**src/rtl/pll_drp_seq.sv**
```systemverilog
// Reprograms a PLL feedback multiplier over DRP: hold PLL in reset, read-modify-write
// both feedback registers, release and wait for lock. Also drives the downstream reset.
`timescale 1ns/1ps
module pll_drp_seq #(
  parameter logic [6:0] ADDR1   = 7'h14,
  parameter logic [6:0] ADDR2   = 7'h15,
  parameter int         LBW     = 16,
  parameter int         DRDY_TO = 255
) (
  input  logic           clk,
  input  logic           rst_n,
  input  logic           req_i,
  input  logic [5:0]     mult_i,
  input  logic [LBW-1:0] lock_timeout_i,
  input  logic           locked_i,
  input  logic [15:0]    drp_do_i,
  input  logic           drdy_i,
  output logic [6:0]     daddr_o,
  output logic [15:0]    drp_di_o,
  output logic           den_o,
  output logic           dwe_o,
  output logic           pll_rst_o,
  output logic           busy_o,
  output logic           done_o,
  output logic           err_o,
  output logic           rstxo_o
);

  localparam int TOW = (DRDY_TO < 4) ? 2 : $clog2(DRDY_TO);
  localparam logic [TOW-1:0] TO_LAST = TOW'(DRDY_TO - 1);

  typedef enum logic [3:0] {
    S_IDLE, S_RST, S_RD1, S_RD1W, S_WR1, S_WR1W,
    S_RD2, S_RD2W, S_WR2, S_WR2W, S_REL, S_LOCKW
  } state_t;

  state_t           state_q, state_d;
  logic             req_q;
  logic [5:0]       mult_q;
  logic [5:0]       m_q, m_d;
  logic             sync1_q, lk_s_q;
  logic [TOW-1:0]   to_cnt_q, to_cnt_d;
  logic [LBW-1:0]   lock_cnt_q, lock_cnt_d;
  logic [6:0]       daddr_q, daddr_d;
  logic [15:0]      drp_di_q, drp_di_d;
  logic             den_q, den_d, dwe_q, dwe_d;
  logic             pll_rst_q, pll_rst_d, busy_q, busy_d;
  logic             done_q, done_d, err_q, err_d, rstxo_q;
  logic             abort;
  logic [5:0]       hi, lo;
  logic [15:0]      reg1_new, reg2_new;
  logic             unused_drp_bits;

  assign hi       = m_q >> 1;
  assign lo       = m_q - hi;
  assign reg1_new = {drp_do_i[15:12], hi, lo};
  assign reg2_new = {drp_do_i[15:8], 1'b0, m_q[0], drp_do_i[5:0]};
  assign unused_drp_bits = ^drp_do_i[7:6];

  // Outputs are registered on entry to each state, so next-state and next-output go together.
  always_comb begin
    state_d    = state_q;
    m_d        = m_q;
    to_cnt_d   = '0;
    lock_cnt_d = lock_cnt_q;
    daddr_d    = daddr_q;
    drp_di_d   = drp_di_q;
    den_d      = 1'b0;
    dwe_d      = 1'b0;
    pll_rst_d  = pll_rst_q;
    busy_d     = busy_q;
    done_d     = 1'b0;
    err_d      = 1'b0;
    abort      = 1'b0;
    case (state_q)
      S_IDLE: if (req_q) begin
        if (mult_q >= 6'd2) begin
          m_d       = mult_q;
          busy_d    = 1'b1;
          pll_rst_d = 1'b1;
          state_d   = S_RST;
        end else begin
          err_d = 1'b1;
        end
      end
      S_RST: begin
        den_d   = 1'b1;
        daddr_d = ADDR1;
        state_d = S_RD1;
      end
      S_RD1: state_d = S_RD1W;
      S_RD1W: if (drdy_i) begin
        den_d    = 1'b1;
        dwe_d    = 1'b1;
        drp_di_d = reg1_new;
        state_d  = S_WR1;
      end else if (to_cnt_q == TO_LAST) abort = 1'b1;
      else to_cnt_d = to_cnt_q + 1'b1;
      S_WR1: state_d = S_WR1W;
      S_WR1W: if (drdy_i) begin
        den_d   = 1'b1;
        daddr_d = ADDR2;
        state_d = S_RD2;
      end else if (to_cnt_q == TO_LAST) abort = 1'b1;
      else to_cnt_d = to_cnt_q + 1'b1;
      S_RD2: state_d = S_RD2W;
      S_RD2W: if (drdy_i) begin
        den_d    = 1'b1;
        dwe_d    = 1'b1;
        drp_di_d = reg2_new;
        state_d  = S_WR2;
      end else if (to_cnt_q == TO_LAST) abort = 1'b1;
      else to_cnt_d = to_cnt_q + 1'b1;
      S_WR2: state_d = S_WR2W;
      S_WR2W: if (drdy_i) begin
        pll_rst_d = 1'b0;
        state_d   = S_REL;
      end else if (to_cnt_q == TO_LAST) abort = 1'b1;
      else to_cnt_d = to_cnt_q + 1'b1;
      S_REL: begin
        lock_cnt_d = '0;
        state_d    = S_LOCKW;
      end
      S_LOCKW: if (lk_s_q) begin
        done_d  = 1'b1;
        busy_d  = 1'b0;
        state_d = S_IDLE;
      end else if (lock_cnt_q == lock_timeout_i) begin
        err_d   = 1'b1;
        busy_d  = 1'b0;
        state_d = S_IDLE;
      end else if (lock_cnt_q != '1) begin
        lock_cnt_d = lock_cnt_q + 1'b1;
      end
      default: state_d = S_IDLE;
    endcase
    // A missing DRDY leaves any already-written register untouched.
    if (abort) begin
      err_d     = 1'b1;
      pll_rst_d = 1'b0;
      busy_d    = 1'b0;
      state_d   = S_IDLE;
    end
  end

  always_ff @(posedge clk or negedge rst_n) begin
    if (!rst_n) begin
      state_q    <= S_IDLE;
      req_q      <= 1'b0;
      mult_q     <= '0;
      m_q        <= '0;
      sync1_q    <= 1'b0;
      lk_s_q     <= 1'b0;
      to_cnt_q   <= '0;
      lock_cnt_q <= '0;
      daddr_q    <= '0;
      drp_di_q   <= '0;
      den_q      <= 1'b0;
      dwe_q      <= 1'b0;
      pll_rst_q  <= 1'b0;
      busy_q     <= 1'b0;
      done_q     <= 1'b0;
      err_q      <= 1'b0;
      rstxo_q    <= 1'b0;
    end else begin
      state_q    <= state_d;
      req_q      <= req_i;
      mult_q     <= mult_i;
      m_q        <= m_d;
      sync1_q    <= locked_i;
      lk_s_q     <= sync1_q;
      to_cnt_q   <= to_cnt_d;
      lock_cnt_q <= lock_cnt_d;
      daddr_q    <= daddr_d;
      drp_di_q   <= drp_di_d;
      den_q      <= den_d;
      dwe_q      <= dwe_d;
      pll_rst_q  <= pll_rst_d;
      busy_q     <= busy_d;
      done_q     <= done_d;
      err_q      <= err_d;
      rstxo_q    <= ~busy_q & lk_s_q;
    end
  end

  assign daddr_o   = daddr_q;
  assign drp_di_o  = drp_di_q;
  assign den_o     = den_q;
  assign dwe_o     = dwe_q;
  assign pll_rst_o = pll_rst_q;
  assign busy_o    = busy_q;
  assign done_o    = done_q;
  assign err_o     = err_q;
  assign rstxo_o   = rstxo_q;

endmodule

```
**config.mk**
```make
export PLATFORM = ihp-sg13g2
export DESIGN_NAME = pll_drp_seq
export DESIGN_NICKNAME = d
export VERILOG_FILES = /design/src/rtl/pll_drp_seq.sv
export SDC_FILE = /design/constraint.sdc
export NUM_CORES = 1
export LEC_CHECK = 0
export BUFFER_PORTS_ARGS = -buffer_cell sg13g2_buf_4
export CAP_MARGIN = 20
export CORE_MARGIN = 22
export CORE_UTILIZATION = 49
export DETAILED_ROUTE_END_ITERATION = 8
export GPL_TIMING_DRIVEN = 0
export PLACE_DENSITY = 0.73
export SYNTH_ARGS = -nofsm -noshare
export SYNTH_HDL_FRONTEND = slang
export SYNTH_SLANG_ARGS = --single-unit
export TNS_END_PERCENT = 50
```
**constraint.sdc**
```tcl
create_clock -name clk -period 2.45 [get_ports clk]
set_clock_uncertainty 0.05 [all_clocks]
set_input_delay 0.49 -clock clk [delete_from_list [all_inputs] [get_ports clk]]
set_output_delay 0.49 -clock clk [all_outputs]
set_load 0.005 [all_outputs]
```
==> summary.md, run 1 <==
| Metric | Value |
|---|---|
| Status | `finished with violations` |
| Failing checks | `max-fanout violations` |
| CP Class | `flip-flop to flip-flop` |
| DRT Pass-1 Iters | `4` |
| IO Pins | `73` |
| Antenna Cells | `0` |
| Die area | `25200 um^2` |
| Cells after synthesis | `370` |
| Num tapcells | `0` |
| Final wirelength | `13000 um` |
| Initial core utilization | `0.497` |
| Core area | `13000 um^2` |
| Area of the multi-input gates | `2750 um^2` |
| Placed Area | `7600 um^2` |
| Seq/Total Area, Yosys | `0.517` |
| Proportion of layout cells with a drive suffix above 1 | `0.187` |
| DR WL/cell | `26.3 um` |
| Slew margin rel. | `0.871` |
| Largest net degree at the start of global routing | `17` |
| Leakage | `357 nW` |
| Period utilization | `0.729` |
| First-pass GRT wire length | `20500 um` |
| Antenna-violating nets left | `0` |
| Die X | `159 um` |
| TritonCTS Buffers | `17` |
| Vias per cell | `6.10` |
| Cts repair resizes | `0` |
| Final nets | `526` |
| RSZ-0062 raised after global routing | `false` |
| RePlAce Congestion | `0.518` |
| Remaining routing DRC violations | `0` |
| Worst hold margin | `147 ps` |
| FF/Latch Area | `3330 um^2` |
| CTS clock-pin slew for the worst setup and hold paths | `30 ps` |
| Crit path DAT | `1950 ps` |
| Worst-margin pin slew | `323 ps` |
| Minimum clock period | `1780 ps` |
| Mapped cell area | `6440 um^2` |
| FILL cells | `665` |
| Post-Layout Inst Area | `8060 um^2` |
| TNS Setup | `0 ps` |
| Yosys warning total | `1` |
| Cell Rows | `30` |
| Synth Register Bits | `68` |
| CP Max Fanout | `8` |
| Max Slew Vio Count | `0` |
| Root buf cell | `buf_4` |
| Port bufs | `66` |
| Fin. Hold Viols | `0` |
| Cts hold-fix bufs | `0` |
| Total gr overflow | `0` |
| Final setup viols | `0` |
| Hold crit path type | `flip-flop to flip-flop` |
| Data required time of the worst path | `2620 ps` |
| Post-CTS Setup Repair Bufs | `0` |
| Initial antenna violation count | `0` |
| Clock sink count | `68` |
| Final core utilization | `0.622` |
| Total Routing Usage GR | `0.0713` |
| Distinct cells, synth | `33` |
| Vias in the first global route | `3099` |
| Area delta synth->final | `25.1%` |
| TritonCTS clock tree | `built` |
| Avg Synthesized Cell Area | `17.4 um^2` |
| # H-tree levels | `4` |
| Pwr Total | `0.00408 W` |
| Peak supply drop | `12.6 mV` |
| Max-fanout violation count | `1` |
| Post-DP HPWL | `10300 um` |
| F_max | `560 MHz` |
| Clock Latency Late Sink | `330 ps` |
| Max clock buf depth | `2` |
| Startpoint Class | `flip-flop` |
| Via count | `3005` |
| Crit end category | `flip-flop` |
| Chip height | `159 um` |
| Initial DRC Count | `177` |
| Power Density | `506 nW/um^2` |
| Max Cap Viol | `0` |
[logic make-up (layout without fill, tap and decap cells)]
group,count (synthesis),after routing,synth area share
flops,68,68,0.517
simple gates,141,141,0.206
buf+inv,49,169,0.0549
compound gates,60,60,0.0929
xor+xnor,29,29,0.0654
other cells,1,4,0.00113
mux,22,22,0.0620
[final timing paths]
kind | startpoint | end | slack (ps) | depth (start not counted)
max | lock_cnt_q[2] | lock_cnt_q[3] | 670 | 7
min reg2reg | sync1_q | lk_s_q | 150 | 0
min | sync1_q | lk_s_q | 150 | 0
min in group asynchronous | rst_n | state_q[0] | 580 | 3
max in group asynchronous | rst_n | mult_q[1] | 1180 | 5
max reg2reg | lock_cnt_q[2] | lock_cnt_q[3] | 670 | 7
[Yosys cell counts]
master / n / area share
xnor2_1: 6 / 0.014
nor2b_1: 3 / 0.0042
nand2_1: 26 / 0.029
o21ai_1: 26 / 0.037
nor3_1: 8 / 0.011
buf_8: 2 / 0.0073
or4_1: 3 / 0.0068
dfrbpq_1: 68 / 0.52
nand3b_1: 4 / 0.0079
and3_1: 2 / 0.0039
a21o_1: 3 / 0.0059
a221oi_1: 2 / 0.0045
and2_1: 8 / 0.011
mux2_1: 22 / 0.062
nor4_2: 2 / 0.0068
a21oi_1: 13 / 0.018
tielo: 1 / 0.0011
nor3_2: 1 / 0.0025
buf_4: 2 / 0.0045
nor2_1: 25 / 0.028
nand2b_1: 1 / 0.0014
nand3_1: 29 / 0.041
buf_1: 16 / 0.018
or3_1: 5 / 0.0099
and4_1: 3 / 0.0068
inv_1: 28 / 0.024
or2_1: 1 / 0.0014
nand4_1: 12 / 0.020
a21oi_2: 1 / 0.0023
a22oi_1: 15 / 0.025
xor2_1: 23 / 0.052
nor4_1: 8 / 0.014
buf_2: 1 / 0.0014
[final cells by class]
class                           instances  share of cell area
Tie cell                                4             0.00360
Clock buffer                           17              0.0486
Clock inverter                         12             0.00811
Sequential cell                        68               0.413
Multi-Input combinational cell        252               0.341
Buffer                                 21              0.0250
Inverter                               28              0.0189
Timing Repair Buffer                   91               0.141
[through the flow]
stage / cells / worst slack (ps)
3_3_place_gp: 439 / 687
5_1_grt: 493 / 517
6_report: 493 / 665
2_1_floorplan: 373 / 995
3_5_place_dp: 464 / 554
4_1_cts: 493 / 688
[routing by layer]
metal / GRT usage / up-vias / wire length (um)
Metal1: - / 1577 / -
Metal2: 0.190 / 1345 / 7110
Metal3: 0.104 / 83 / 5410
Metal4: 0.00179 / 0 / 444
Metal5: 0 / - / 0
[critical path: stages, from the launching register on]
cell,delay [ps]
dfrbpq_1,250
nand4_1,330
nor4_2,350
a21o_1,200
buf_8,80
buf_1,160
nor3_1,80
or3_1,150
[placed cells by master (no fill, tap or decap), types with 2 or more instances in the layout]
master,instances
a22oi_1,15
a21o_1,3
and4_1,3
mux2_1,22
nor2_1,25
xor2_1,23
nor2b_1,3
nand4_1,12
buf_4,69
buf_8,18
inv_1,40
nand3b_1,4
nor4_1,8
xnor2_1,6
tielo,4
nand2_1,26
or4_1,3
or3_1,5
and3_1,2
nor4_2,2
o21ai_1,26
dfrbpq_1,68
a221oi_1,2
nor3_1,8
nand3_1,29
and2_1,8
buf_1,41
a21oi_1,13
[flip-flops by register name, summed over array words and instances (netlist names), 2 cells and up]
register	flops
drp_di_o	16
lock_cnt_q	16
to_cnt_q	8
m_q	6
mult_q	6
state_q	4
daddr_o	2
[report_power, final]
group | switching, W | internal [W] | total (W)
combinational | 0.000511 | 0.000575 | 0.00109
sequential | 0.000201 | 0.00197 | 0.00217
clock | 0.000316 | 0.000506 | 0.000823
(Power assumes the default switching activity.)
==> run 2, diff against run 1 <==
Settings changed: PLACE_DENSITY 0.73 to 0.76.
Clock period 2.45 ns to 1.6 ns, I/O delays scaled along.
==> run 2 against run 1 <==
  * The flow still finishes with violations (max-fanout violations)
  * Critical path depth is 2 higher
  * Combinational power increased by 54%
  * Design area grew 2.2%
  * Utilization increased by 1.3 points
  * Critical path type unchanged
==> summary.md, run 2 (same netlist as run 1, synthesis figures left out) <==
| Metric | Value |
|---|---|
| DR WL/cell | `25.4 um` |
| Most frequent cells in the layout | `69 x buf_4, 68 x dfrbpq_1, 43 x buf_1` |
| Placed insts | `464` |
| Area delta synth->final | `27.8%` |
| DRT Pass-1 Iters | `4` |
| Most common cell after layout, fill and taps aside | `buf_4` |
| Final setup viols | `0` |
| Clock sink count | `68` |
| Initial core utilization | `0.497` |
| Die area | `25200 um^2` |
| Crit end category | `flip-flop` |
| Initial DRC Count | `195` |
| Layout Cells excl Fill | `505` |
| Proportion of layout cells with a drive suffix above 1 | `0.194` |
| Die X | `159 um` |
| Data required time of the worst path | `1760 ps` |
| F_max | `657 MHz` |
| Peak supply drop | `13.1 mV` |
| Chip height | `159 um` |
| Via count | `3052` |
| Final nets | `538` |
| Status | `finished with violations` |
| Crit path DAT | `1680 ps` |
| Placed Area | `7600 um^2` |
| CTS clock-pin slew for the worst setup and hold paths | `30 ps` |
| Max Slew Vio Count | `0` |
| Max Cap Viol | `0` |
| Fin. Hold Viols | `0` |
| # H-tree levels | `4` |
| Max clock buf depth | `2` |
| First-pass GRT wire length | `20400 um` |
| Largest net degree at the start of global routing | `17` |
| Startpoint Class | `flip-flop` |
| Clock Latency Late Sink | `330 ps` |
| Total gr overflow | `0` |
| Antenna-violating nets left | `0` |
| Cell Rows | `30` |
| WHS Path Cells | `1` |
| Leakage | `352 nW` |
| Post-DP HPWL | `10200 um` |
| Num tapcells | `0` |
| Antenna Cells | `0` |
| Failing checks | `max-fanout violations` |
| Core area | `13000 um^2` |
| Minimum clock period | `1520 ps` |
| TritonCTS clock tree | `built` |
| Vias in the first global route | `3099` |
| TNS Setup | `0 ps` |
| Total Routing Usage GR | `0.0707` |
| Root buf cell | `buf_4` |
| Vias per cell | `6.04` |
| Initial antenna violation count | `0` |
| Final wirelength | `12800 um` |
| Slew margin rel. | `0.868` |
| Remaining routing DRC violations | `0` |
| IO Pins | `73` |
| Port bufs | `66` |
| Power Density | `758 nW/um^2` |
| CP Max Fanout | `8` |
| CP Class | `flip-flop to flip-flop` |
| Period utilization | `0.951` |
| Max-fanout violation count | `1` |
| Post-Layout Inst Area | `8230 um^2` |
| RePlAce Congestion | `0.535` |
| Worst-margin pin slew | `331 ps` |
| TritonCTS Buffers | `17` |
| Hold crit path type | `input port to flip-flop` |
| Worst-case reg-to-reg path depth | `9` |
[run 2: critical path, stage by stage, from the launching register on]
cell and delay, ps:
dfrbpq_1 180, buf_8 80, xor2_1 120, nor4_1 200, nand4_1 140, buf_2 160, buf_1 110, buf_1 170
a22oi_1 140, nor2_1 50
[run 2: final cells by class]
class,instances,area [um^2]
fillers,648,4720
flip-flops and latches,68,3330
multi-input cells,252,2770
repair buffers,103,1290
clock buffers,17,392
plain buffers,21,203
inverters,28,152
clock inverters,12,65.3
tie cells,4,29.0
[run 2: path summary, 6_finish.rpt]
kind / from / end / slack, ps
worst min register to register: sync1_q / lk_s_q / 140
min in group asynchronous: rst_n / to_cnt_q[6] / 390
worst min-delay path: mult_i[4] / mult_q[4] / 30
max in group asynchronous: rst_n / drp_di_o[6] / 550
worst max-delay path: lock_cnt_q[0] / busy_o / 80
worst max register to register: lock_cnt_q[0] / busy_o / 80
[run 2: metal layers]
layer   GRT usage  wire (um)  up-vias
Metal1          -          -     1609
Metal2      0.188       7160     1372
Metal3      0.104       5360       71
Metal4          0        322        0
Metal5          0          0        -
[run 2: repair_timing]
| action | CTS | global route |
|---|---|---|
| gates cloned | 0 | 0 |
| hold buffers | 0 | 7 |
| endpoints found under the hold margin | 0 | 7 |
| resized for setup | 1 | 5 |
| setup endpoints to repair | 7 | 18 |
| setup buffers | 2 | 3 |
| pin swaps | 2 | 1 |
[run 2: metrics by stage]
| stage | hold slack [ps] | setup slack, ps | total power, W | utilization |
|---|---|---|---|---|
| finish | 28.1 | 79.0 | 0.00624 | 0.635 |
| detailed placement | 137 | -125 | 0.00498 | 0.587 |
| global placement | 137 | -20.5 | 0.00489 | 0.573 |
| global route | 0.919 | -6.54 | 0.00656 | 0.635 |
| CTS | 11.9 | 19.6 | 0.00625 | 0.624 |
| floorplan | 134 | 264 | 0.00426 | - |
[run 2: power breakdown]
group          total, W  internal, W  switching (W)
Combinational   0.00168     0.000903       0.000776
Clock           0.00125     0.000775       0.000476
Sequential      0.00331      0.00301       0.000303
Total           0.00624      0.00469        0.00156
==> run 3, diff against run 2 <==
Settings changed: CORE_UTILIZATION 49 to 50, PLACE_DENSITY 0.76 to 0.77, TNS_END_PERCENT 50 to not set.
==> run 3 against run 2 <==
  * The run still ends with max-fanout violations unresolved
  * Critical endpoint is now drp_di_o[10]
  * Sequential power about the same
  * Critical path depth increased by 1
  * First-iteration DRC count increased by 5.1%
  * Die area decreased by 1.4%
  * Final cell count increased by 0.20%
  * Combinational power increased by 4%
  * Via count increased by 4.5%
  * Global-route usage increased by 0.44 points
  * Largest power group unchanged
==> summary.md, run 3 (same netlist as run 1, synthesis figures left out) <==
| Metric | Value |
|---|---|
| Max stage delay cell, worst path | `dfrbpq_1` |
| Port bufs | `66` |
| Hold crit path type | `input port to flip-flop` |
| Initial DRC Count | `205` |
| Pwr Total | `0.00632 W` |
| Net Sw Frac | `0.255` |
| Power Density | `763 nW/um^2` |
| Fin. Hold Viols | `0` |
| Vias in the first global route | `3152` |
| Die X | `157 um` |
| Status | `finished with violations` |
| Worst hold margin | `32.7 ps` |
| Cell Rows | `29` |
| Final nets | `539` |
| # H-tree levels | `4` |
| Peak supply drop | `6.69 mV` |
| Clock Latency Late Sink | `330 ps` |
| TritonCTS Buffers | `17` |
| Initial core utilization | `0.519` |
| Chip height | `157 um` |
| Period utilization | `0.954` |
| Antenna Cells | `0` |
| Worst-path cell chain | `buf_1 > buf_1 > nand2_1 > nor3_2 > buf_8 > buf_1 > buf_1 > nand2_1 > o21ai_1 > mux2_1` |
| Clock power frac | `0.199` |
| Proportion of layout cells with a drive suffix above 1 | `0.200` |
| Antenna-violating nets left | `0` |
| FILL cells | `584` |
| Failing checks | `max-fanout violations` |
| Crit path DAT | `1690 ps` |
| Crit end category | `flip-flop` |
| Crit path top cell by count | `buf_1` |
| Post-DP HPWL | `10600 um` |
| Final wirelength | `13600 um` |
| Final setup viols | `0` |
| Die area | `24800 um^2` |
| F_max | `655 MHz` |
| DR WL/cell | `26.9 um` |
| Area delta synth->final | `28.5%` |
| Max-fanout violation count | `1` |
| Worst-margin pin slew | `319 ps` |
| Final core utilization | `0.667` |
| IO Pins | `73` |
| Max Slew Vio Count | `0` |
| Clock sink count | `68` |
| Pint | `0.00470 W` |
| Max clock buf depth | `2` |
| TritonCTS clock tree | `built` |
| Remaining routing DRC violations | `0` |
| Seq pwr share | `0.526` |
| Root buf cell | `buf_4` |
| Most common cell after layout, fill and taps aside | `buf_4` |
| Leakage | `318 nW` |
| Data required time of the worst path | `1760 ps` |
| Max Cap Viol | `0` |
| DRT Pass-1 Iters | `6` |
| CP Class | `flip-flop to flip-flop` |
| Placed insts | `464` |
| Via count | `3188` |
| First-pass GRT wire length | `20800 um` |
| Total gr overflow | `0` |
| CP Max Fanout | `8` |
| Layout Cells excl Fill | `506` |
| Most frequent cells in the layout | `69 x buf_4, 68 x dfrbpq_1, 43 x buf_1` |
| Switching power | `0.00161 W` |
| Startpoint Class | `flip-flop` |
| Vias per cell | `6.30` |
| Minimum clock period | `1530 ps` |
| Slew margin rel. | `0.873` |
| CTS clock-pin slew for the worst setup and hold paths | `30 ps` |
| Largest net degree at the start of global routing | `17` |
| Slowest stage delay, CP | `180 ps` |
| Core area | `12400 um^2` |
| Initial antenna violation count | `0` |
| Num tapcells | `0` |
| RePlAce Congestion | `0.498` |
| Total Routing Usage GR | `0.0750` |
| Combinational Power Share | `0.275` |
[run 3: power by group through the flow]
stage	logic, W	clock network (W)	registers [W]
finish	0.00174	0.00126	0.00332
global route	0.00191	0.00134	0.00336
CTS	0.00168	0.00128	0.00332
detailed placement	0.00166	0	0.00334
global placement	0.00157	0	0.00332
floorplan	0.00101	0	0.00326
[run 3: routing by layer]
metal | vias to the layer above | wire [um] | track usage
Metal1 | 1606 | - | -
Metal2 | 1438 | 7330 | 0.200
Metal5 | - | 11 | 0
Metal3 | 140 | 5580 | 0.110
Metal4 | 4 | 680 | 0.000945
[run 3: final timing paths]
path / startpoint / endpoint / slack, ps / depth (start not counted)
worst max-delay path: state_q[1] / drp_di_o[10] / 70 / 10
worst min-delay path: mult_i[3] / mult_q[3] / 30 / 1
worst max register to register: state_q[1] / drp_di_o[10] / 70 / 10
worst min register to register: sync1_q / lk_s_q / 150 / 0
max in group asynchronous: rst_n / den_o / 650 / 4
min in group asynchronous: rst_n / rstxo_o / 460 / 3
[run 3: critical path: cells and delay by family (launching register included)]
kind,cells,cell delay [ps]
buffers and inverters,5,620
AND/OR/NAND/NOR,3,400
flip-flops,1,180
multiplexers,1,110
AO/OA/AOI/OAI,1,50
[run 3: timing repair]
item / CTS / global route
resized for setup: 1 / 7
setup endpoints to repair: 8 / 20
setup buffers: 2 / 4
pin swaps: 2 / 1
hold endpoints to repair: 0 / 7
hold buffers: 0 / 7
[run 3: stage by stage]
stage / cell area [um^2] / setup slack, ps / TNS (ps)
CTS: 8080 / 16.1 / 0
floorplan: 6460 / 264 / 0
detailed placement: 7600 / -130 / -893
global placement: 7420 / 11.3 / 0
finish: 8280 / 73.1 / 0
global route: 8280 / -19.4 / -49.1
[run 3: layout make-up]
type                    instances  area [um^2]  share of cell area
tie cells                       4         29.0             0.00351
flip-flops and latches         68         3330               0.402
repair buffers                104         1320               0.159
multi-input cells             252         2790               0.337
clock inverters                12         65.3             0.00789
inverters                      28          152              0.0184
plain buffers                  21          203              0.0246
clock buffers                  17          392              0.0473
